--- config.mk ---
export PLATFORM = ihp-sg13g2
export DESIGN_NAME = uart_tx_fifo
export DESIGN_NICKNAME = d
export VERILOG_FILES = /design/src/rtl/uart_tx_fifo.sv
export SDC_FILE = /design/constraint.sdc
export NUM_CORES = 1
export LEC_CHECK = 0
export ABC_AREA = 0
export BUFFER_PORTS_ARGS = -buffer_cell sg13g2_buf_2
export CAP_MARGIN = 30
export CORE_ASPECT_RATIO = 1.75
export CORE_MARGIN = 30
export CORE_UTILIZATION = 60
export CTS_CLUSTER_DIAMETER = 40
export DETAILED_ROUTE_END_ITERATION = 10
export HOLD_SLACK_MARGIN = 0.02
export PLACE_DENSITY = 0.81
export SLEW_MARGIN = 0
export SYNTH_ARGS = -nofsm -noshare
export SYNTH_HDL_FRONTEND = slang
export SYNTH_SLANG_ARGS = --single-unit
export TNS_END_PERCENT = 100
--- constraint.sdc ---
create_clock -name clk -period 1.4 [get_ports clk]
set_input_delay 0.07 -clock clk [delete_from_list [all_inputs] [get_ports clk]]
set_output_delay 0.07 -clock clk [all_outputs]
set_load 0.1 [all_outputs]
--- src/rtl/uart_tx_fifo.sv ---
// Buffered 8N1 UART transmitter: byte FIFO feeding a start/data/stop serializer.
// Frames leave LSB first and queued bytes go out back-to-back.
module uart_tx_fifo #(
  parameter int unsigned BAUD_RATE    = 9600,
  parameter int unsigned SYS_CLK_FREQ = 12000000,
  parameter int unsigned FIFO_DEPTH   = 16
) (
  input  logic                          clk,
  input  logic                          nrst,
  input  logic                          wr_en,
  input  logic [7:0]                    wr_data,
  output logic                          full,
  output logic                          empty,
  output logic [$clog2(FIFO_DEPTH):0]   count,
  output logic                          overflow,
  output logic                          busy,
  output logic                          tx
);

  localparam int unsigned CLKS_PER_BIT = SYS_CLK_FREQ / BAUD_RATE;
  localparam int unsigned BIT_CNT_W    = (CLKS_PER_BIT > 2) ? $clog2(CLKS_PER_BIT) : 1;
  localparam int unsigned PTR_W        = $clog2(FIFO_DEPTH);
  localparam int unsigned CNT_W        = PTR_W + 1;

  if (CLKS_PER_BIT < 2) begin : g_bad_baud
    $error("uart_tx_fifo: SYS_CLK_FREQ / BAUD_RATE must be at least 2");
  end
  if ((FIFO_DEPTH < 2) || ((FIFO_DEPTH & (FIFO_DEPTH - 1)) != 0)) begin : g_bad_depth
    $error("uart_tx_fifo: FIFO_DEPTH must be a power of two, at least 2");
  end

  typedef enum logic [1:0] {
    S_IDLE,
    S_START,
    S_DATA,
    S_STOP
  } state_t;

  logic [7:0]           mem [FIFO_DEPTH];
  logic [PTR_W-1:0]     wr_ptr;
  logic [PTR_W-1:0]     rd_ptr;
  logic [CNT_W-1:0]     count_d;
  logic                 push;
  logic                 pop;

  state_t               state_q;
  state_t               state_d;
  logic [BIT_CNT_W-1:0] bit_cnt_q;
  logic [BIT_CNT_W-1:0] bit_cnt_d;
  logic [2:0]           bit_idx_q;
  logic [2:0]           bit_idx_d;
  logic [7:0]           shift_q;
  logic [7:0]           shift_d;
  logic                 bit_last;
  logic                 tx_d;
  logic                 busy_d;

  // Pushes are gated by the registered full flag, so a same-cycle pop never frees a slot.
  assign push     = wr_en & ~full;
  assign bit_last = (bit_cnt_q == BIT_CNT_W'(CLKS_PER_BIT - 1));

  always_comb begin
    count_d = count;
    unique case ({push, pop})
      2'b10:   count_d = count + CNT_W'(1);
      2'b01:   count_d = count - CNT_W'(1);
      default: count_d = count;
    endcase
  end

  // FIFO pointers, occupancy and flags
  always_ff @(posedge clk or negedge nrst) begin
    if (!nrst) begin
      wr_ptr   <= '0;
      rd_ptr   <= '0;
      count    <= '0;
      full     <= 1'b0;
      empty    <= 1'b1;
      overflow <= 1'b0;
    end else begin
      if (push) wr_ptr <= wr_ptr + PTR_W'(1);
      if (pop)  rd_ptr <= rd_ptr + PTR_W'(1);
      count    <= count_d;
      full     <= (count_d == CNT_W'(FIFO_DEPTH));
      empty    <= (count_d == '0);
      overflow <= wr_en & full;
    end
  end

  // Storage needs no reset; occupancy alone says which entries are valid.
  always_ff @(posedge clk) begin
    if (push) mem[wr_ptr] <= wr_data;
  end

  // Serializer state register
  always_ff @(posedge clk or negedge nrst) begin
    if (!nrst) begin
      state_q   <= S_IDLE;
      bit_cnt_q <= '0;
      bit_idx_q <= '0;
      shift_q   <= '0;
      tx        <= 1'b1;
      busy      <= 1'b0;
    end else begin
      state_q   <= state_d;
      bit_cnt_q <= bit_cnt_d;
      bit_idx_q <= bit_idx_d;
      shift_q   <= shift_d;
      tx        <= tx_d;
      busy      <= busy_d;
    end
  end

  // Next state, pop decision and next line level
  always_comb begin
    state_d   = state_q;
    bit_cnt_d = bit_last ? '0 : bit_cnt_q + BIT_CNT_W'(1);
    bit_idx_d = bit_idx_q;
    shift_d   = shift_q;
    pop       = 1'b0;
    tx_d      = 1'b1;
    busy_d    = 1'b0;

    unique case (state_q)
      S_IDLE: begin
        bit_cnt_d = '0;
        if (!empty) begin
          pop     = 1'b1;
          shift_d = mem[rd_ptr];
          state_d = S_START;
        end
      end
      S_START: begin
        if (bit_last) begin
          bit_idx_d = '0;
          state_d   = S_DATA;
        end
      end
      S_DATA: begin
        if (bit_last) begin
          shift_d   = {1'b0, shift_q[7:1]};
          bit_idx_d = bit_idx_q + 3'd1;
          if (bit_idx_q == 3'd7) state_d = S_STOP;
        end
      end
      S_STOP: begin
        if (bit_last) begin
          if (!empty) begin
            pop     = 1'b1;
            shift_d = mem[rd_ptr];
            state_d = S_START;
          end else begin
            state_d = S_IDLE;
          end
        end
      end
      default: state_d = S_IDLE;
    endcase

    // Line level follows the state being entered so tx comes straight from a flop.
    unique case (state_d)
      S_START: tx_d = 1'b0;
      S_DATA:  tx_d = shift_d[0];
      default: tx_d = 1'b1;
    endcase
    busy_d = (state_d != S_IDLE);
  end

endmodule

==> run_results.csv, run 1 <==
group,metric,value,unit
drt,wl,24600,um
floorplan,taps,0,
yosys,ys_seq_area_share,57.4,%
clock_tree,insertion_delay,370,ps
timing,period_needed,1350,ps
yosys,synth_ff_type,"dfrbpq_1",
placed_design,dp_slack,-43.0,ps
global_routing,antenna_found_initial,0,
clock_tree,cts_root_buffer,"buf_8",
yosys,synth_xor_area_share,2.40,%
yosys,ys_seq_elements,170,
final_layout,n_antenna_cell,0,
global_routing,grt.total_usage,7.09,%
global_routing,grt_start_max_net_pins,17,
drt,vias_per_cell,6.23,
global_routing,use_metal3,8.96,%
yosys,synth_compound_area_share,3.11,%
drt,dr.pass1.iters,4,
placed_design,placed_cell_area,15800,um2
power,peakVddDrop,0.0189,V
run_status,status,"finished with violations",
worst_setup_path,cp.required,1630,ps
final_layout,area_growth_syn_to_layout,20.8,%
timing,fin_crit_sh,96.4,%
yosys,yosys-top-cells-count,"dfrbpq_1, mux2_1, buf_1, mux4_1, nor2_1",
worst_setup_path,crit_path_start_kind,"flop",
worst_setup_path,cp-end-kind,"flop",
global_routing,first_global_vias,5357,
worst_setup_path,crit_arrival,1580,ps
timing,report.final.slew_viol_count,0,
global_routing,metal4_usage,0.133,%
timing,slew_headroom,85.7,%
timing,timing.fmax,0.741,GHz
floorplan,die_x,178,um
drt,drc_errors,0,
yosys,synth_cells,600,
final_layout,drive_gt1_share,12.8,%
flow_run,maxCapViolCount,0,
yosys,synth-simple-area-share,6.80,%
clock_tree,clkTransAtPathRegs,30,ps
final_layout,nets,837,
yosys,yosys_warnings,1,
timing,timing.final.ws_setup,49.9,ps
drt,vias,5193,
worst_hold_path,hold_class,"input pin to flop",
worst_setup_path,cp_max_fo,3,
floorplan,initial_core_util,60.7,%
final_layout,final_area,17500,um2
timing,rsz0062_at_grt,"yes",
floorplan,die_y,266,um
yosys,synthMuxAreaShare,26.2,%
drt,ant_nets,0,
global_routing,busiest_layer,"Metal2",
power,leakagePower,543,nW
clock_tree,cts_made_buffers,49,
floorplan,pin_count,21,
clock_tree,cts_tree,"built",
yosys,synth_most_common_cell,"dfrbpq_1",
power,powerDensity,1010,nW/um2
placed_design,portBuffers,20,
yosys,synth_comb_area_leader,"multiplexers",
floorplan,core-area,23900,um2
drt,wl_per_cell,29.5,um
yosys,syn-cell-area,14500,um2
global_routing,gr-total-overflow,0,
yosys,yosys-top-cells-area,"dfrbpq_1, mux2_1, mux4_1, buf_1, o21ai_1",
global_routing,use_metal2,20.6,%
global_routing,grt_first_pass_wirelength,37800,um
timing,fanout_violations,1,
run_status,violations,"fanout limit",
clock_tree,htree_num_levels,5,
placed_design,place_congestion,0.495,
clock_tree,cts.sinks,170,
yosys,syn_area_per_cell,24.2,um2
yosys,yosysUniqueCellTypes,34,
floorplan,rows,54,
timing,setup_viol,0,
timing,skew,8.28,ps
worst_setup_path,crit_type,"flop to flop",
worst_setup_path,rrSetupSlack,50,ps
floorplan,die-area,47200,um2
yosys,synth_top_cell_by_area,"dfrbpq_1",
timing,hold_viol,0,
timing,finalSetupTns,0,ps
timing,tightest_slew,360,ps
yosys,synth.top_cell.area_share,57.4,%
clock_tree,clockBufferDepth,3,
placed_design,place_hpwl,18000,um
drt,drtIter0Drc,329,
[registers in the layout, indices dropped and copies added (netlist names)]
register / flops
busy: 1
count: 5
mem: 128
tx: 1
bit_cnt_q: 11
full: 1
rd_ptr: 4
shift_q: 8
overflow: 1
empty: 1
wr_ptr: 4
state_q: 2
bit_idx_q: 3
[report_power, final]
group / switching (mW) / internal, mW
Sequential: 0.765 / 9.12
Clock: 1.56 / 3.41
Combinational: 1.18 / 1.67
Total: 3.50 / 14.2
[cell usage in the layout, fill, tap and decap left out, types with 3 or more instances in the layout]
cell type,instances
dfrbpq_1,169
mux2_1,140
tiehi,128
buf_1,55
buf_8,37
buf_2,37
mux4_1,33
nor2_1,27
inv_1,23
o21ai_1,22
nand2_1,20
buf_16,16
nand3_1,13
xnor2_1,12
xor2_1,12
a21oi_1,11
a22oi_1,10
nand2b_1,10
nand4_1,8
dlygate4sd3_1,8
nor3_1,7
buf_4,6
and2_1,5
or2_1,3
[metal layers]
metal   vias to the layer above  wire (um)  part of all wire [%]
Metal4                        0       1090                   4.4
Metal3                      135       8640                    35
Metal2                     2407      14900                    60
Metal1                     2651          -                     -
Metal5                        -          0                     0
[per-stage QoR]
step           util [%]  instances  total power, mW  hold WS (ps)
2_1_floorplan         -        727             11.9           157
3_3_place_gp       66.0        761             12.5           233
3_5_place_dp       66.0        761             12.7           232
4_1_cts            73.1        829             17.7          63.4
5_1_grt            73.4        834             18.3          72.3
6_report           73.4        834             17.7          85.8
[area by class of cell]
type,count,area [um2]
Inverter,13,70.8
Clock buffer,49,1500
Fill cell,909,6370
Clock inverter,10,54.4
Tie cell,128,929
Sequential cell,170,8330
Timing Repair Buffer,110,1050
Multi-Input combinational cell,354,5600
[worst max-delay path, stage by stage, from the launching register on]
cell and delay (ps):
dfrbpq_1 200, nor4_2 190, and4_1 210, a22oi_1 130, or4_1 210, o21ai_1 140
xor2_1 150
[cell families (layout without fill, tap and decap cells)]
kind of cell,Yosys count,count (layout)
other,1,128
DFF,170,170
and+or+nand+nor,111,111
xor gates and xnor gates,24,24
muxes,173,173
buffers and inverters,75,182
AOI/OAI and AO/OA,46,46
[path summary, 6_finish.rpt]
path / from / endpoint / cells past startpoint
max: bit_cnt_q[3] / count[3] / 6
min: wr_data[1] / mem[6][1] / 3
max reg2reg: bit_cnt_q[3] / count[3] / 6
min reg2reg: full / overflow / 1
max in group asynchronous: nrst / shift_q[3] / 4
min in group asynchronous: nrst / wr_ptr[0] / 2
[repair_timing]
action	in CTS	in global routing
pin swaps	5	7
gates resized for setup	1	8
endpoints found under the setup margin	34	28
setup buffers	1	5
hold buffers	8	0
endpoints found under the hold margin	23	0
cloned	0	0
Power figures use the tool's default switching activity.
==> inputs of run 2 (changes only) <==
Clock period 1.4 ns to 1.5 ns, I/O delays scaled along.
==> run 2 against run 1 <==
Compared with the run above: the run still ends with fanout limit unresolved; sequential share of layout area up 0.17 points; core utilization is 0.28 points lower; design area is 0.38% lower; first-iteration DRC count down 0.61%; clock power fell by 6.6%; sequential cell count stayed put; clock skew grew 0.76 ps; hold slack better by 3.0 ps; critical path depth up 1; register-to-register slack improved by 50 ps; maximum frequency decreased by 3.6%.
==> run_results.csv, run 2 (synthesis results as in run 1) <==
group,metric,value,unit
clock_tree,cts.sinks,170,
timing,tightest_slew,273,ps
power,peakVddDrop,0.0337,V
clock_tree,htree_num_levels,5,
power,p_switching,3.27,mW
clock_tree,cts_made_buffers,49,
drt,wl_per_cell,29.4,um
floorplan,initial_core_util,60.7,%
floorplan,die-area,47200,um2
global_routing,antenna_found_initial,0,
final_layout,fill_cells,921,
floorplan,rows,54,
final_layout,n_antenna_cell,0,
final_layout,area_growth_syn_to_layout,20.3,%
worst_setup_path,cp_max_fo,8,
clock_tree,clkTransAtPathRegs,30,ps
final_layout,top_register,"mem",
power,seqPwrFrac,55.8,%
clock_tree,insertion_delay,370,ps
power,p_comb_share,16.0,%
drt,drtIter0Drc,327,
global_routing,grt_start_max_net_pins,17,
timing,skew,9.04,ps
drt,vias_per_cell,6.37,
final_layout,final_cell_mix,"dfrbpq_1, mux2_1, tiehi",
floorplan,pin_count,21,
global_routing,grt_first_pass_wirelength,38000,um
power,internal_power,13.2,mW
final_layout,drive_gt1_share,11.6,%
floorplan,core-area,23900,um2
power,clkPwrFrac,28.1,%
timing,timing.fmax,0.714,GHz
drt,ant_nets,0,
floorplan,taps,0,
clock_tree,cts_tree,"built",
global_routing,grt.total_usage,7.11,%
final_layout,reg.largest.list,"mem (128), bit_cnt_q (11), shift_q (8)",
final_layout,final_common_cell,"dfrbpq_1",
global_routing,first_global_vias,5420,
drt,vias,5284,
worst_setup_path,crit_type,"flop to flop",
drt,dr.pass1.iters,4,
placed_design,place_hpwl,18100,um
floorplan,die_y,266,um
final_layout,multiInputGateArea,5590,um2
timing,rsz0062_at_grt,"no",
timing,report.final.slew_viol_count,0,
timing,hold_viol,0,
timing,fin_crit_sh,93.4,%
timing,period_needed,1400,ps
timing,fanout_violations,1,
power,powerDensity,945,nW/um2
placed_design,placed_cell_area,15800,um2
worst_setup_path,cp-end-kind,"flop",
power,leakagePower,543,nW
drt,wl,24400,um
placed_design,place_congestion,0.489,
timing,slew_headroom,89.1,%
final_layout,regArea,8330,um2
power,p_sw_share,19.8,%
worst_setup_path,cp.required,1740,ps
clock_tree,cts_root_buffer,"buf_8",
run_status,violations,"fanout limit",
final_layout,nets,832,
final_layout,largest_reg_flops,128,
floorplan,die_x,178,um
flow_run,maxCapViolCount,0,
final_layout,final_area,17500,um2
clock_tree,clockBufferDepth,3,
worst_setup_path,crit_path_start_kind,"flop",
placed_design,portBuffers,20,
worst_hold_path,hold_class,"input pin to flop",
timing,setup_viol,0,
global_routing,gr-total-overflow,0,
drt,drc_errors,0,
worst_setup_path,crit_arrival,1640,ps
power,total_power,16.5,mW
timing,finalSetupTns,0,ps
run_status,status,"finished with violations",
## run 2: changes by cell type in the layout (fill, tap and decap cells not counted)
cell,previous run,this run
nand2_2,0,1
nor3_2,2,1
buf_8,37,38
nor3_1,7,8
nor2b_2,2,0
nor2b_1,2,4
buf_2,37,35
dfrbpq_1,169,170
dlygate4sd3_1,8,9
and2_2,2,0
nand2_1,20,19
buf_4,6,1
dfrbpq_2,1,0
and2_1,5,7
## run 2: routing by layer
layer   vias up  wire (um)  part of all wire (%)  global-route usage (%)
Metal3      157       8800                    36                    9.13
Metal2     2496      14600                    60                    20.6
Metal4        2        959                   3.9                  0.0475
Metal1     2629          -                     -                       -
Metal5        -          2                0.0082                       0
## run 2: critical path: stages, from the launching register on
cell and delay (ps):
dfrbpq_1 200, nor4_2 180, nand4_1 230, nor2_1 160
a22oi_1 140, buf_1 170, a22oi_1 120, o21ai_1 60
## run 2: path summary, 6_finish.rpt
check / start / to / slack [ps] / depth (start not counted)
min: wr_data[0] / mem[3][0] / 90 / 3
max reg2reg: bit_cnt_q[3] / shift_q[5] / 100 / 7
min in group asynchronous: nrst / bit_cnt_q[6] / 290 / 2
min reg2reg: full / overflow / 290 / 1
max: bit_cnt_q[3] / shift_q[5] / 100 / 7
max in group asynchronous: nrst / wr_ptr[2] / 750 / 4
## run 2: what timing repair did
item,4_1_cts,5_1_grt
gates resized for setup,0,2
setup buffers,0,1
setup endpoints to repair,0,18
endpoints found under the hold margin,22,0
hold buffers,9,0
## run 2: through the flow
| step | setup WS [ps] | hold WS, ps | utilization (%) | instances |
|---|---|---|---|---|
| floorplan | 129 | 162 | - | 727 |
| global placement | 171 | 241 | 65.9 | 760 |
| detailed placement | 93.8 | 234 | 65.9 | 760 |
| CTS | 35.4 | 62.3 | 73.0 | 828 |
| global route | 2.34 | 70.0 | 73.1 | 829 |
| finish | 99.6 | 88.8 | 73.1 | 829 |
## run 2: final cells by class
cell class	instances	share of cell area (%)
timing repair buffer	105	5.70
clock inverter	10	0.312
clock buffer	49	8.61
tie	128	5.32
multi-input combinational	354	32.0
inverter	13	0.405
sequential	170	47.7
## run 2: power groups by stage
stage	Sequential, mW	Clock [mW]	Combinational, mW
finish	9.22	4.64	2.65
floorplan	9.18	0	1.96
global route	9.34	4.87	2.83
global placement	9.15	0	2.51
CTS	9.22	4.68	2.65
detailed placement	9.26	0	2.58
==> inputs of run 3 (changes only) <==
Settings changed: CORE_UTILIZATION 60 to 46, GPL_TIMING_DRIVEN from default to 0, PLACE_DENSITY 0.81 to default.
==> run 3 against run 2 <==
Compared with the run above: the run still ends with fanout limit unresolved; maximum frequency decreased by 3.1%; setup slack worse by 45 ps; hold slack got worse by 5.1 ps; combinational power grew 4%; core utilization shrank 16 points; sequential cell count did not move; first-iteration DRC count decreased by 8.9%; cell count increased by 2.3%; power is 0.46% higher; die area increased by 21%; global-route usage is 0.52 points lower; critical path type unchanged; critical endpoint is now tx; largest power group unchanged.
==> run_results.csv, run 3 (synthesis results as in run 1) <==
group,metric,value,unit
worst_hold_path,hold_class,"input pin to asynchronous set/reset pin",
clock_tree,htree_num_levels,5,
power,internal_power,13.3,mW
final_layout,largest_reg_flops,128,
floorplan,die_x,194,um
worst_setup_path,max_stage_delay,190,ps
timing,rsz0062_at_grt,"yes",
power,clkPwrFrac,28.3,%
placed_design,place_congestion,0.489,
power,total_power,16.6,mW
drt,ant_nets,0,
worst_setup_path,crit_type,"flop to flop",
power,p_switching,3.31,mW
drt,vias,5256,
worst_setup_path,path_delay_family,"buffers and inverters",
timing,report.final.slew_viol_count,0,
clock_tree,clkTransAtPathRegs,30,ps
worst_setup_path,worst-r2r-cell-count,11,
global_routing,first_global_vias,5526,
worst_setup_path,cp_slowest_cell,"dfrbpq_2",
final_layout,final_common_cell,"dfrbpq_1",
timing,period_needed,1450,ps
global_routing,antenna_found_initial,0,
global_routing,grt_start_max_net_pins,17,
clock_tree,cts_made_buffers,49,
timing,slew_headroom,84.2,%
drt,vias_per_cell,6.20,
global_routing,grt_first_pass_wirelength,41300,um
final_layout,reg.largest.list,"mem (128), bit_cnt_q (11), shift_q (8)",
worst_setup_path,rrSetupSlack,50,ps
drt,wl_per_cell,32.4,um
final_layout,top_register,"mem",
drt,drtIter0Drc,298,
floorplan,die-area,57300,um2
final_layout,area_growth_syn_to_layout,22.5,%
final_layout,n_antenna_cell,0,
final_layout,drive_gt1_share,14.4,%
worst_setup_path,worstReg2RegEnd,"tx",
power,powerDensity,933,nW/um2
worst_setup_path,cp.depth,11,
power,p_comb_share,16.6,%
floorplan,die_y,295,um
flow_run,maxCapViolCount,0,
clock_tree,cts_tree,"built",
run_status,status,"finished with violations",
floorplan,taps,0,
clock_tree,clockBufferDepth,3,
timing,fanout_violations,1,
timing,fin_crit_sh,96.3,%
worst_setup_path,crit_buf_inv,5,
power,p_sw_share,19.9,%
placed_design,dpl.cell_count,777,
worst_setup_path,crit_top_cell,"nand4_1",
floorplan,initial_core_util,46.3,%
worst_setup_path,crit_arrival,1670,ps
placed_design,dp_slack,-580,ps
drt,drc_errors,0,
global_routing,gr-total-overflow,0,
final_layout,nets,851,
power,seqPwrFrac,55.1,%
power,peakVddDrop,0.0110,V
worst_setup_path,r2r_start,"bit_cnt_q[2]",
drt,wl,27500,um
power,leakagePower,983,nW
timing,finalSetupTns,0,ps
timing,timing.fmax,0.692,GHz
clock_tree,cts_root_buffer,"buf_8",
timing,tightest_slew,395,ps
floorplan,core-area,31400,um2
worst_setup_path,cp-end-kind,"flop",
worst_setup_path,cp.required,1720,ps
final_layout,final_cell_mix,"dfrbpq_1, mux2_1, tiehi",
clock_tree,cts.sinks,170,
timing,hold_viol,0,
run_status,violations,"fanout limit",
floorplan,pin_count,21,
floorplan,rows,62,
worst_setup_path,cp_max_fo,8,
final_layout,fin_util,56.7,%
placed_design,place_hpwl,20000,um
clock_tree,insertion_delay,370,ps
placed_design,portBuffers,12,
global_routing,grt.total_usage,6.59,%
timing,skew,10.5,ps
final_layout,layout.cells.non_filler,848,
drt,dr.pass1.iters,4,
timing,timing.final.ws_setup,55.0,ps
worst_setup_path,crit_path_start_kind,"flop",
worst_setup_path,path_cells,"nor4_2 > buf_1 > nand4_1 > buf_2 > buf_8 > o21ai_1 > a22oi_1 > buf_2 > buf_4 > nand4_1 > nand4_1",
timing,setup_viol,0,
[run 3: cell count changes in the layout (fill, tap and decap cells not counted), sizes merged]
cell	change
buf	+19
[run 3: layout make-up]
class	count	area, um2
flip-flops and latches	170	8340
inverters	13	70.8
clock inverters	10	54.4
repair buffers	62	704
plain buffers	62	581
multi-input cells	354	5600
tie cells	128	929
clock buffers	49	1500
fillers	1582	13600
[run 3: power groups by stage]
| stage | sequential (mW) | clock, mW | combinational [mW] |
|---|---|---|---|
| detailed placement | 9.18 | 0 | 2.71 |
| CTS | 9.13 | 4.75 | 2.76 |
| global route | 9.24 | 4.94 | 2.98 |
| floorplan | 9.18 | 0 | 1.96 |
| global placement | 9.06 | 0 | 2.60 |
| finish | 9.13 | 4.69 | 2.76 |
[run 3: worst max path at each step]
stage | startpoint | endpoint
floorplan | full | mem[0][0]
global placement | rd_ptr[0] | shift_q[1]
detailed placement | rd_ptr[0] | shift_q[2]
CTS | full | mem[12][2]
global route | bit_cnt_q[2] | tx
finish | bit_cnt_q[2] | tx
[run 3: per-stage QoR]
step | area (um2) | hold WS, ps
floorplan | 15400 | 162
global placement | 15500 | 234
CTS | 17700 | 56.4
global route | 17800 | 66.7
finish | 17800 | 83.7
detailed placement | 15800 | 239
[run 3: what timing repair did]
| item | in CTS | in global routing |
|---|---|---|
| pin swaps | 4 | 7 |
| setup buffers | 1 | 2 |
| resized for setup | 31 | 25 |
| hold buffers | 9 | 0 |
| setup endpoints to repair | 37 | 67 |
| hold endpoints to repair | 49 | 0 |
[run 3: per-layer routing]
| layer | wire length [um] | global-route usage, % | vias to the layer above |
|---|---|---|---|
| Metal5 | 0 | 0 | - |
| Metal2 | 15300 | 17.9 | 2448 |
| Metal4 | 1960 | 0.735 | 0 |
| Metal3 | 10200 | 8.77 | 142 |
| Metal1 | - | - | 2666 |
